**src/rtl/cdb_arbiter_pkg.sv**
```systemverilog
// cdb_arbiter_pkg: shared sizes and bus payload types for the CDB arbiter.
// Optional CDB_ARB_AGE_EN adds the age-limit constants used by urgent priority.
package cdb_arbiter_pkg;

    localparam int unsigned NUM_FU_ALU  = 3;
    localparam int unsigned NUM_FU_MULT = 2;
    localparam int unsigned NUM_FU_LOAD = 1;
    localparam int unsigned NUM_REQ     = NUM_FU_ALU + NUM_FU_MULT + NUM_FU_LOAD;
    localparam int unsigned CDB_WIDTH   = 2;

    localparam int unsigned PRN_W  = 6;
    localparam int unsigned DATA_W = 32;
    localparam int unsigned ROB_W  = 5;

    localparam int unsigned PTR_W = $clog2(NUM_REQ);
    localparam int unsigned CNT_W = $clog2(NUM_REQ + 1);

`ifdef CDB_ARB_AGE_EN
    localparam int unsigned AGE_LIMIT = 4;
    localparam int unsigned AGE_W     = $clog2(AGE_LIMIT + 1);
`endif

    // Completed result presented by a functional unit
    typedef struct packed {
        logic              valid;
        logic [PRN_W-1:0]  dest_prn;
        logic [DATA_W-1:0] value;
        logic [ROB_W-1:0]  robn;
    } fu_result_t;

    // One broadcast lane; robn rides along so the ROB can mark completion
    typedef struct packed {
        logic              valid;
        logic [PRN_W-1:0]  dest_prn;
        logic [DATA_W-1:0] value;
        logic [ROB_W-1:0]  robn;
    } cdb_packet_t;

endpackage

```
**src/rtl/cdb_arbiter_rr_psel.sv**
```systemverilog
// cdb_arbiter_rr_psel: rotating-priority selector granting up to GRANTS
// requests per cycle, scanning from ptr_i upward modulo WIDTH.
module cdb_arbiter_rr_psel #(
    parameter int unsigned WIDTH  = 6,
    parameter int unsigned GRANTS = 2,
    localparam int unsigned PW    = (WIDTH > 1) ? $clog2(WIDTH) : 1,
    localparam int unsigned GW    = (GRANTS > 1) ? $clog2(GRANTS) : 1,
    localparam int unsigned CW    = $clog2(GRANTS + 1)
) (
    input  logic [WIDTH-1:0]              req_i,
    input  logic [PW-1:0]                 ptr_i,
    output logic [GRANTS-1:0][WIDTH-1:0]  gnt_o,
    output logic [GRANTS-1:0][PW-1:0]     idx_o,
    output logic [CW-1:0]                 cnt_o
);

    // k-th request found in scan order lands on lane k
    always_comb begin
        int unsigned idx;
        int unsigned cnt;
        gnt_o = '0;
        idx_o = '0;
        idx   = 0;
        cnt   = 0;
        for (int unsigned k = 0; k < WIDTH; k++) begin
            idx = 32'(ptr_i) + k;
            if (idx >= WIDTH) idx = idx - WIDTH;
            if (req_i[PW'(idx)] && (cnt < GRANTS)) begin
                gnt_o[GW'(cnt)][PW'(idx)] = 1'b1;
                idx_o[GW'(cnt)]           = PW'(idx);
                cnt = cnt + 1;
            end
        end
        cnt_o = CW'(cnt);
    end

endmodule

```
**src/rtl/cdb_arbiter.sv**
```systemverilog
// cdb_arbiter: per-FU one-entry result holds shared onto CDB_WIDTH broadcast
// lanes by rotating priority. Define CDB_ARB_AGE_EN to give holds that have
// waited AGE_LIMIT cycles urgent priority ahead of the rotating order.
module cdb_arbiter
    import cdb_arbiter_pkg::*;
(
    input  logic                         clock,
    input  logic                         reset,
    input  fu_result_t  [NUM_REQ-1:0]    fu_result,
    input  logic                         squash,
    output cdb_packet_t [CDB_WIDTH-1:0]  cdb_packet,
    output logic        [NUM_REQ-1:0]    fu_avail,
    output logic        [CNT_W-1:0]      pending_cnt
);

    localparam int unsigned LCNT_W = $clog2(CDB_WIDTH + 1);

    fu_result_t [NUM_REQ-1:0]          hold_q, hold_d;
    logic [PTR_W-1:0]                  rr_ptr_q, rr_ptr_d;
    logic [NUM_REQ-1:0]                hold_vld;
    logic [NUM_REQ-1:0]                grant;
    logic [NUM_REQ-1:0]                capture;
    logic [CDB_WIDTH-1:0][NUM_REQ-1:0] lane_gnt;
    logic [CDB_WIDTH-1:0][PTR_W-1:0]   lane_idx;
    logic [LCNT_W-1:0]                 lane_cnt;
    logic [PTR_W-1:0]                  last_idx;

    // Valid bits of all holds as a request vector
    always_comb begin
        hold_vld = '0;
        for (int unsigned i = 0; i < NUM_REQ; i++) hold_vld[i] = hold_q[i].valid;
    end

`ifdef CDB_ARB_AGE_EN
    localparam int unsigned LIDX_W = (CDB_WIDTH > 1) ? $clog2(CDB_WIDTH) : 1;

    logic [NUM_REQ-1:0][AGE_W-1:0]     age_q, age_d;
    logic [NUM_REQ-1:0]                urgent;
    logic [CDB_WIDTH-1:0][NUM_REQ-1:0] u_gnt, n_gnt;
    logic [CDB_WIDTH-1:0][PTR_W-1:0]   u_idx, n_idx;
    logic [LCNT_W-1:0]                 u_cnt, n_cnt;

    // Holds that have waited AGE_LIMIT cycles form the urgent set
    always_comb begin
        urgent = '0;
        for (int unsigned i = 0; i < NUM_REQ; i++)
            urgent[i] = hold_vld[i] && (age_q[i] >= AGE_W'(AGE_LIMIT));
    end

    cdb_arbiter_rr_psel #(.WIDTH(NUM_REQ), .GRANTS(CDB_WIDTH)) u_psel_urgent (
        .req_i (urgent),
        .ptr_i (rr_ptr_q),
        .gnt_o (u_gnt),
        .idx_o (u_idx),
        .cnt_o (u_cnt)
    );

    cdb_arbiter_rr_psel #(.WIDTH(NUM_REQ), .GRANTS(CDB_WIDTH)) u_psel_normal (
        .req_i (hold_vld & ~urgent),
        .ptr_i (rr_ptr_q),
        .gnt_o (n_gnt),
        .idx_o (n_idx),
        .cnt_o (n_cnt)
    );

    // Urgent grants take the low lanes, normal grants fill the rest
    always_comb begin
        int unsigned total;
        lane_gnt = '0;
        lane_idx = '0;
        total    = 32'(u_cnt) + 32'(n_cnt);
        for (int unsigned l = 0; l < CDB_WIDTH; l++) begin
            if (l < 32'(u_cnt)) begin
                lane_gnt[l] = u_gnt[l];
                lane_idx[l] = u_idx[l];
            end else begin
                lane_gnt[l] = n_gnt[LIDX_W'(l - 32'(u_cnt))];
                lane_idx[l] = n_idx[LIDX_W'(l - 32'(u_cnt))];
            end
        end
        lane_cnt = (total > CDB_WIDTH) ? LCNT_W'(CDB_WIDTH) : LCNT_W'(total);
    end

    // Age counts cycles a valid hold sits ungranted, saturating at AGE_LIMIT
    always_comb begin
        age_d = age_q;
        for (int unsigned i = 0; i < NUM_REQ; i++) begin
            if (squash || capture[i] || grant[i] || !hold_vld[i])
                age_d[i] = '0;
            else if (age_q[i] < AGE_W'(AGE_LIMIT))
                age_d[i] = age_q[i] + AGE_W'(1);
        end
    end

    // Age register
    always_ff @(posedge clock or negedge reset) begin
        if (!reset) age_q <= '0;
        else        age_q <= age_d;
    end
`else
    cdb_arbiter_rr_psel #(.WIDTH(NUM_REQ), .GRANTS(CDB_WIDTH)) u_psel (
        .req_i (hold_vld),
        .ptr_i (rr_ptr_q),
        .gnt_o (lane_gnt),
        .idx_o (lane_idx),
        .cnt_o (lane_cnt)
    );
`endif

    // Route granted holds onto lanes; squash suppresses every grant
    always_comb begin
        grant      = '0;
        cdb_packet = '0;
        if (!squash) begin
            for (int unsigned l = 0; l < CDB_WIDTH; l++) begin
                if (lane_gnt[l] != '0) begin
                    grant                  = grant | lane_gnt[l];
                    cdb_packet[l].valid    = 1'b1;
                    cdb_packet[l].dest_prn = hold_q[lane_idx[l]].dest_prn;
                    cdb_packet[l].value    = hold_q[lane_idx[l]].value;
                    cdb_packet[l].robn     = hold_q[lane_idx[l]].robn;
                end
            end
        end
    end

    // An FU may issue when its hold is empty or drains this cycle
    always_comb begin
        fu_avail = squash ? '1 : (~hold_vld | grant);
        capture  = '0;
        for (int unsigned i = 0; i < NUM_REQ; i++)
            capture[i] = fu_result[i].valid && fu_avail[i] && !squash;
    end

    assign pending_cnt = CNT_W'($countones(hold_vld));

    // Hold load/drain and rotating pointer advance past the last grant
    always_comb begin
        hold_d   = hold_q;
        rr_ptr_d = rr_ptr_q;
        last_idx = '0;
        if (squash) begin
            hold_d   = '0;
            rr_ptr_d = '0;
        end else begin
            for (int unsigned i = 0; i < NUM_REQ; i++) begin
                if (capture[i])    hold_d[i]       = fu_result[i];
                else if (grant[i]) hold_d[i].valid = 1'b0;
            end
            if (lane_cnt != '0) begin
                for (int unsigned l = 0; l < CDB_WIDTH; l++)
                    if (lane_gnt[l] != '0) last_idx = lane_idx[l];
                rr_ptr_d = (last_idx == PTR_W'(NUM_REQ - 1)) ? '0 : last_idx + PTR_W'(1);
            end
        end
    end

    // Hold and pointer registers
    always_ff @(posedge clock or negedge reset) begin
        if (!reset) begin
            hold_q   <= '0;
            rr_ptr_q <= '0;
        end else begin
            hold_q   <= hold_d;
            rr_ptr_q <= rr_ptr_d;
        end
    end

endmodule

```
**config.mk**
```make
export PLATFORM = ihp-sg13g2
export DESIGN_NAME = cdb_arbiter
export DESIGN_NICKNAME = d
export VERILOG_FILES = /design/src/rtl/cdb_arbiter_pkg.sv /design/src/rtl/cdb_arbiter_rr_psel.sv /design/src/rtl/cdb_arbiter.sv
export SDC_FILE = /design/constraint.sdc
export NUM_CORES = 1
export LEC_CHECK = 0
export ABC_AREA = 0
export BUFFER_PORTS_ARGS = -buffer_cell sg13g2_buf_2
export CORE_MARGIN = 20
export CORE_UTILIZATION = 25
export CTS_CLUSTER_DIAMETER = 120
export DETAILED_ROUTE_END_ITERATION = 8
export SLEW_MARGIN = 10
export SYNTH_ARGS = -nofsm -noshare
export SYNTH_HDL_FRONTEND = slang
export SYNTH_SLANG_ARGS = --single-unit
export TNS_END_PERCENT = 50
```
**constraint.sdc**
```tcl
create_clock -name clock -period 2.6 [get_ports clock]
set_input_delay 0.52 -clock clock [delete_from_list [all_inputs] [get_ports clock]]
set_output_delay 0.52 -clock clock [all_outputs]
set_load 0.1 [all_outputs]
```
==> results of run 1 <==
[per-layer routing]
metal | wire length (µm) | vias to the layer above
Metal1 | - | 9215
Metal2 | 55700 | 8728
Metal3 | 51000 | 646
Metal4 | 5380 | 11
Metal5 | 59 | -
[kinds of logic after synthesis]
family          share of synthesized area, %
compound gates                          13.5
buf+inv                                 10.4
xor+xnor                               0.513
flops                                   38.5
mux                                     17.2
simple gates                            19.9
[synthesized netlist by cell type (10+ instances only)]
library cell / number / area (µm²)
buf_2: 65 / 590
mux4_1: 46 / 1750
and2_1: 101 / 916
a21o_1: 12 / 152
buf_8: 34 / 802
nand2b_1: 143 / 1300
nand4_1: 10 / 109
a22oi_1: 57 / 618
nand3_1: 22 / 200
buf_1: 48 / 348
a221oi_1: 23 / 334
dfrbpq_1: 267 / 13100
nor2_2: 47 / 512
nor4_1: 10 / 109
o21ai_1: 40 / 363
nor3_1: 15 / 136
nor2_1: 79 / 573
mux2_1: 225 / 4080
a21oi_1: 333 / 3020
nand2_1: 344 / 2500
inv_1: 67 / 365
buf_4: 57 / 827
buf_16: 13 / 590
[metrics by stage]
| step | util, % | setup TNS, ns | cell area, µm² | std cells | setup WS [ns] |
|---|---|---|---|---|---|
| final | 37.1 | -87.38 | 49600 | 2970 | -0.787 |
| after global routing | 37.1 | -139.32 | 49600 | 2970 | -0.908 |
| after floorplan | - | -13.38 | 34300 | 2115 | -0.233 |
| after global placement | 32.9 | -65.31 | 44000 | 2774 | -0.601 |
| after detailed placement | 33.0 | -64.19 | 44000 | 2775 | -0.596 |
| after CTS | 36.6 | -77.83 | 48900 | 2938 | -0.678 |
[area by class of cell]
| class | count | area, µm² |
|---|---|---|
| clock buffers | 50 | 2270 |
| clock inverters | 3 | 25.4 |
| fillers | 8243 | 84000 |
| inverters | 69 | 414 |
| multi-input cells | 1562 | 18200 |
| flip-flops and latches | 267 | 13100 |
| repair buffers | 1019 | 15500 |
[path summary, 6_finish.rpt]
path | startpoint | endpoint | slack [ns] | depth (start not counted)
worst max-delay path | rr_ptr_q[2] | rr_ptr_q[2] | -0.79 | 31
worst min-delay path | hold_q[135] | hold_q[135] | 0.31 | 2
max in group asynchronous | reset | hold_q[22] | 1.25 | 5
worst min register to register | hold_q[135] | hold_q[135] | 0.31 | 2
min in group asynchronous | reset | hold_q[74] | 0.72 | 2
worst max register to register | rr_ptr_q[2] | rr_ptr_q[2] | -0.79 | 31
[timing repair]
action                                  4_1_cts  5_1_grt
pin swaps                                   163       68
endpoints found under the setup margin      247      350
resized for setup                           248       68
setup buffers                               116       38
[critical path: cells and delay by family (launching register included)]
| kind | cells | cell delay (ns) |
|---|---|---|
| DFF | 1 | 0.23 |
| AOI/OAI and AO/OA | 3 | 0.38 |
| buffers and inverters | 20 | 1.65 |
| and+or+nand+nor | 8 | 0.98 |
[registers in the layout, summed over array words and instances (netlist names)]
signal / count
hold_q: 264
rr_ptr_q: 3
==> out/metrics.cfg, run 1 <==
[yosys]
synth.distinct_cells = 41
yosys_most_used_dff = dfrbpq_1
ys_seq_elements = 267
netlist_area_um2 = 34000
syn_nets = 2382
synth.yosys.seq_area_share_pct = 38.5
syn_inst = 2115
avgSynthCellArea_um2 = 16.1
ys_warn_count = 1

[worst_setup_path]
cp.arrival_ns = 3.51
cp-end-kind = flop
cp_slowest_cell = dfrbpq_2
path_max_fanout = 6
worst-endpoint-required_ns = 2.72
critical_path.max_stage_delay_ns = 0.23
start_kind = flop
worstSetupPathType = reg -> reg
cpMostUsedCell = buf_1

[global_routing]
use_metal2_pct = 19.9
grt_max_degree = 9
grt-ovfl-total = 0
grt_pass1_vias = 19148
antenna_found_initial = 1
grt_pass1_wl_mm = 158
use_metal3_pct = 14.0
gr-max-usage-layer = Metal2
grt_usage_pct = 8.47
grt.metal4_usage_pct = 0.567

[hold_path]
min_path_type = reg -> reg

[placement]
port_buffers = 363
gp_congestion = 0.589
place_hpwl_mm = 90.8

[cts]
clock_sink_count = 267
cts_root_buf = buf_16
cts_tree = built
clk_pin_slew_ns = 0.02
h-tree-depth = 3
cts_hold_buf = 0
clock_latency_ns = 0.28
cts_inserted_buffers = 44
clockBufferDepth = 3

[sta]
slew_viol_final = 0
fanout_violations = 0
maxSlewHeadroom_pct = 88.3
finalCritPeriodShare_pct = 130
tightest_slew_ns = 0.295
setup_viol = 257
clock_skew_ns = 0.0106
fmax_mhz = 295
period_needed_ns = 3.39
rsz0062_at_grt = true
finalHoldViolCount = 0
holdWs_ns = 0.310
fin_ws_ns = -0.787

[floorplan]
core_area_um2 = 134000
start_util_pct = 25.4
die_h_um = 409
dieArea_um2 = 167000
die_w_um = 409
num_rows = 96
tap_cells = 0
io_pins = 364

[finish]
diodes = 0
layout_commonest_cell = buf_1
area_growth_pct = 45.9
drive_gt1_share_pct = 32.0
final_cell_mix = buf_1 (373), buf_2 (354), nand2_1 (335)
finalNetCount = 3230

[routing]
routedWlPerCell_um = 37.8
drtIter0Drc = 1237
vias = 18600
avgViaCountPerCell = 6.26
firstDrtPassIters = 5
wirelength_mm = 112
drcViolationCount = 0
drtAntennaViolNets = 0

[status]
status = finished, violations left
violations = negative setup slack

[flow_run]
drv_cap = 0

Power of run 1 is not shown: default switching activity piles up to over one toggle a cycle in this logic, so the estimate is an artifact.
==> inputs of run 2 (changes only) <==
--- a/config.mk
+++ b/config.mk
@@ -11,8 +11,8 @@
 export CORE_UTILIZATION = 25
 export CTS_CLUSTER_DIAMETER = 120
 export DETAILED_ROUTE_END_ITERATION = 8
+export SKIP_LAST_GASP = 1
 export SLEW_MARGIN = 10
 export SYNTH_ARGS = -nofsm -noshare
 export SYNTH_HDL_FRONTEND = slang
 export SYNTH_SLANG_ARGS = --single-unit
-export TNS_END_PERCENT = 50
==> run 2 against run 1 <==
Worst setup slack gained 0.020 ns; clock skew decreased by 0.0046 ns; register-to-register slack improved by 0.58 ns; routed wire length fell by 0.36%; count of clock-buffer cells in the layout increased by 3; non-clock buffer count shrank 27; critical endpoint is now cdb_packet[49]; the run still ends with negative setup slack unresolved.
==> out/metrics.cfg, run 2 (same netlist as run 1, synthesis figures left out) <==
[status]
status = finished, violations left
violations = negative setup slack

[placement]
gp_congestion = 0.578  ; -1.9%
port_buffers = 363  ; unchanged
place_hpwl_mm = 89.7  ; -1.2%
post-place-ws_ns = -0.538  ; +0.0573 ns
dpl_cell_area_um2 = 43800  ; -0.45%

[floorplan]
num_rows = 96  ; unchanged
dieArea_um2 = 167000  ; unchanged
start_util_pct = 25.4  ; unchanged
die_w_um = 409  ; unchanged
core_area_um2 = 134000  ; unchanged
io_pins = 364  ; unchanged
die_h_um = 409  ; unchanged
tap_cells = 0  ; unchanged

[global_routing]
grt_pass1_wl_mm = 157  ; -0.59%
grt_pass1_vias = 19147  ; -0.0052%
grt_max_degree = 9  ; unchanged
grt-ovfl-total = 0  ; unchanged
grt_usage_pct = 8.40  ; -0.067 points
antenna_found_initial = 0  ; -1

[routing]
routedWlPerCell_um = 37.9  ; +0.42%
drtIter0Drc = 1154  ; -6.7%
firstDrtPassIters = 5  ; unchanged
avgViaCountPerCell = 6.30  ; +0.60%
wirelength_mm = 112  ; -0.36%
drcViolationCount = 0  ; unchanged
drtAntennaViolNets = 0  ; unchanged
vias = 18567  ; -0.18%

[sta]
maxSlewHeadroom_pct = 87.1  ; -1.1 points
rsz0062_at_grt = true
clock_skew_ns = 0.00600  ; -0.00459 ns
fin_ws_ns = -0.767  ; +0.0204 ns
finalHoldViolCount = 0  ; unchanged
setup_viol = 294  ; +14%
finalCritPeriodShare_pct = 130  ; -0.79 points
fmax_mhz = 297  ; +0.61%
tightest_slew_ns = 0.322  ; +0.0279 ns
slew_viol_final = 0  ; unchanged
fanout_violations = 0  ; unchanged
holdWs_ns = 0.312  ; +0.00201 ns
period_needed_ns = 3.37  ; -0.0204 ns

[finish]
drive_gt1_share_pct = 34.3  ; +2.3 points
regMostFlops = hold_q
largest_reg_flops = 264  ; unchanged
final_core_util_pct = 37.7  ; +0.63 points
diodes = 0  ; unchanged
reg_top3 = hold_q: 264 flops, rr_ptr_q: 3 flops
finalNetCount = 3205  ; -0.77%
final_area_um2 = 50400  ; +1.7%
area_growth_pct = 48.3
layout_commonest_cell = buf_2
final_cell_mix = buf_2 (345), buf_1 (337), nand2_1 (305)

[cts]
cts_root_buf = buf_16
clock_latency_ns = 0.28  ; about the same
h-tree-depth = 3  ; unchanged
cts_hold_buf = 0  ; unchanged
cts_inserted_buffers = 46  ; +4.5%
clockBufferDepth = 3  ; unchanged
cts_tree = built
clk_pin_slew_ns = 0.02  ; about the same
clock_sink_count = 267  ; unchanged

[worst_setup_path]
start_kind = flop
rrSetupSlack_ns = -0.21  ; +0.58 ns
cp.arrival_ns = 2.85  ; -0.66 ns
cp-end-kind = output pin
worstSetupPathType = reg -> out
worst-endpoint-required_ns = 2.08  ; -0.64 ns
path_max_fanout = 8  ; +2

[hold_path]
min_path_type = reg -> reg

[flow_run]
drv_cap = 0  ; unchanged

## run 2: cell types whose count changed in the layout (fill, tap and decap cells not counted), sizes merged
cell  before   now
buf     1069  1045
inv       72    73
## run 2: layout make-up
class / instances / area [µm²]
Sequential cell: 267 / 13100
Clock buffer: 53 / 2380
Inverter: 69 / 412
Multi-Input combinational cell: 1562 / 18500
Timing Repair Buffer: 992 / 16000
Fill cell: 8196 / 83200
Clock inverter: 4 / 30.8
## run 2: routing by layer
layer | wire length [µm] | track usage [%]
Metal2 | 56500 | 19.9
Metal3 | 50400 | 13.9
Metal4 | 4790 | 0.419
Metal5 | 72 | 0
## run 2: path summary, 6_finish.rpt
path / from / endpoint / depth (start not counted)
setup / recovery: rr_ptr_q[2] / cdb_packet[49] / 20
hold / removal: hold_q[26] / hold_q[26] / 2
setup reg to reg: rr_ptr_q[2] / hold_q[66] / 22
hold reg to reg: hold_q[26] / hold_q[26] / 2
max in group asynchronous: reset / hold_q[58] / 5
min in group asynchronous: reset / hold_q[81] / 2
## run 2: worst max-delay path, cell delays in order, from the launching register on
cell	delay [ns]
dfrbpq_2	0.25
buf_8	0.12
nor2b_2	0.13
a221oi_1	0.10
buf_2	0.11
a21o_2	0.15
a221oi_1	0.19
and2_1	0.13
a221oi_1	0.12
buf_2	0.13
buf_1	0.07
a22oi_1	0.09
buf_4	0.14
buf_16	0.10
buf_16	0.08
buf_8	0.08
mux2_1	0.17
mux2_1	0.14
a21oi_2	0.10
nor2_2	0.07
buf_16	0.10
## run 2: per-stage QoR
| step | TNS (ns) | instances |
|---|---|---|
| after global placement | -38.25 | 2785 |
| final | -78.98 | 2947 |
| after global routing | -127.26 | 2947 |
| after CTS | -71.24 | 2924 |
| after detailed placement | -49.19 | 2786 |
| after floorplan | -13.15 | 2115 |
## run 2: timing repair
item	4_1_cts	5_1_grt
resized for setup	253	178
setup buffers	96	44
pin swaps	152	101
endpoints found under the setup margin	251	356
Power of run 2 is left out for the same reason.
==> inputs of run 3 (changes only) <==
==> constraint.sdc (replaced) <==
create_clock -name clock -period 4.37 [get_ports clock]
set_input_delay 0.874 -clock clock [delete_from_list [all_inputs] [get_ports clock]]
set_output_delay 0.874 -clock clock [all_outputs]
set_load 0.1 [all_outputs]
==> run 3 against run 2 <==
The flow now finishes without violations; via count is 7.0% lower; global-route usage is 0.41 points lower; core utilization is 6.0 points lower; first-iteration DRC count is 2.7% higher; routed wire length is 5.4% lower; worst setup slack better by 0.95 ns; clock skew is 0.0052 ns higher; sequential share of layout area is 4.9 points higher; final cell count is 9.8% lower; non-clock buffer count is 287 lower; count of clock-buffer cells in the layout is 3 lower; highest routed layer unchanged.
==> out/metrics.cfg, run 3 (same netlist as run 1, synthesis figures left out) <==
[global_routing]
antenna_found_initial = 0  ; unchanged
grt_max_degree = 9  ; unchanged
grt-ovfl-total = 0  ; unchanged
grt_pass1_vias = 17827  ; -6.9%
grt_pass1_wl_mm = 148  ; -5.3%
grt_usage_pct = 7.99  ; -0.41 points

[routing]
avgViaCountPerCell = 6.50  ; +3.1%
firstDrtPassIters = 5  ; unchanged
routedWlPerCell_um = 39.8  ; +4.9%
drtAntennaViolNets = 0  ; unchanged
vias = 17272  ; -7.0%
drtIter0Drc = 1185  ; +2.7%
wirelength_mm = 106  ; -5.4%
drcViolationCount = 0  ; unchanged

[finish]
final_core_util_pct = 31.8  ; -6.0 points
diodes = 0  ; unchanged
final_cell_mix = nand2_1 (343), a21oi_1 (333), buf_2 (332)
fillerInstances = 8684  ; +6.0%
layout_commonest_cell = nand2_1
layoutNonFillerInstCount = 2658  ; -9.8%
finalNetCount = 2916  ; -9.0%
largest_reg_flops = 264  ; unchanged
regMostFlops = hold_q
drive_gt1_share_pct = 21.2  ; -13 points
reg_top3 = hold_q: 264 flops, rr_ptr_q: 3 flops
area_growth_pct = 24.8

[floorplan]
die_w_um = 409  ; unchanged
die_h_um = 409  ; unchanged
start_util_pct = 25.4  ; unchanged
core_area_um2 = 134000  ; unchanged
dieArea_um2 = 167000  ; unchanged
io_pins = 364  ; unchanged
num_rows = 96  ; unchanged
tap_cells = 0  ; unchanged

[placement]
port_buffers = 363  ; unchanged
gp_congestion = 0.586  ; +1.4%
post-place-ws_ns = 0.197  ; +0.735 ns
dp_cells = 2585  ; -7.2%
place_hpwl_mm = 87.0  ; -2.9%

[hold_path]
min_path_type = reg -> reg

[status]
status = finished clean

[sta]
slew_viol_final = 0  ; unchanged
maxSlewHeadroom_pct = 74.4  ; -13 points
fanout_violations = 0  ; unchanged
fmax_mhz = 239
rsz0062_at_grt = true
fin_ws_ns = 0.182  ; +0.949 ns
finalHoldViolCount = 0  ; unchanged
finalCritPeriodShare_pct = 95.8
clock_skew_ns = 0.0112  ; +0.00520 ns
setup_viol = 0  ; -100%
tightest_slew_ns = 0.642  ; +0.319 ns
period_needed_ns = 4.19

[cts]
clk_pin_slew_ns = 0.02  ; about the same
clock_latency_ns = 0.28  ; about the same
cts_root_buf = buf_16
cts_tree = built
clockBufferDepth = 3  ; unchanged
cts_inserted_buffers = 44  ; -4.3%
clock_sink_count = 267  ; unchanged
cts_hold_buf = 0  ; unchanged
h-tree-depth = 3  ; unchanged

[worst_setup_path]
cp-end-kind = output pin
path_max_fanout = 8  ; unchanged
cp.arrival_ns = 3.31  ; +0.46 ns
worstSetupPathType = reg -> out
start_kind = flop
worst-endpoint-required_ns = 3.50  ; +1.42 ns

[flow_run]
drv_cap = 0  ; unchanged

run 3: cell count changes in the layout (fill, tap and decap cells not counted), sizes merged:
cell and delta:
inv +1, buf -290
run 3: final timing paths:
| kind | start | endpoint | slack [ns] | depth (start not counted) |
|---|---|---|---|---|
| max in group asynchronous | reset | hold_q[3] | 2.45 | 6 |
| max reg2reg | hold_q[175] | hold_q[147] | 0.79 | 16 |
| min in group asynchronous | reset | hold_q[169] | 1.01 | 2 |
| min reg2reg | hold_q[36] | hold_q[36] | 0.31 | 2 |
| min | hold_q[36] | hold_q[36] | 0.31 | 2 |
| max | rr_ptr_q[1] | cdb_packet[10] | 0.18 | 16 |
run 3: through the flow:
| stage | TNS (ns) | instance area, µm² | hold slack (ns) |
|---|---|---|---|
| after floorplan | 0 | 34000 | 0.287 |
| after global placement | 0 | 39900 | 0.296 |
| after detailed placement | 0 | 39900 | 0.301 |
| after CTS | -0.000647 | 42200 | 0.309 |
| after global routing | -0.134 | 42400 | 0.324 |
| final | 0 | 42400 | 0.311 |
run 3: timing repair:
action | CTS | global route
pin swaps | 1 | 8
endpoints found under the setup margin | 37 | 83
gates resized for setup | 2 | 35
setup buffers | 1 | 17
run 3: routing by layer:
metal | vias up | GRT usage, % | routed length, µm
Metal5 | - | 0 | 401
Metal4 | 42 | 0.0753 | 3540
Metal3 | 558 | 13.7 | 49800
Metal2 | 8124 | 18.6 | 52000
Metal1 | 8548 | - | -
run 3: worst max-delay path, cell delays in order (launching register included):
cell,delay [ns]
dfrbpq_1,0.28
buf_2,0.17
buf_2,0.15
nor2_2,0.08
a22oi_1,0.13
nand2_2,0.16
nor2_2,0.15
buf_1,0.18
nor2_2,0.10
a221oi_1,0.26
and4_2,0.31
buf_1,0.24
buf_1,0.18
buf_1,0.19
a21oi_1,0.11
nor2_1,0.19
buf_16,0.15
run 3: layout make-up:
class | instances | area [µm²] | share of cell area, %
multi-input cells | 1562 | 17400 | 41.0
flip-flops and latches | 267 | 13100 | 30.8
repair buffers | 705 | 9270 | 21.9
clock buffers | 50 | 2270 | 5.35
inverters | 69 | 383 | 0.902
clock inverters | 5 | 32.7 | 0.0770
Power of run 3 is left out for the same reason.
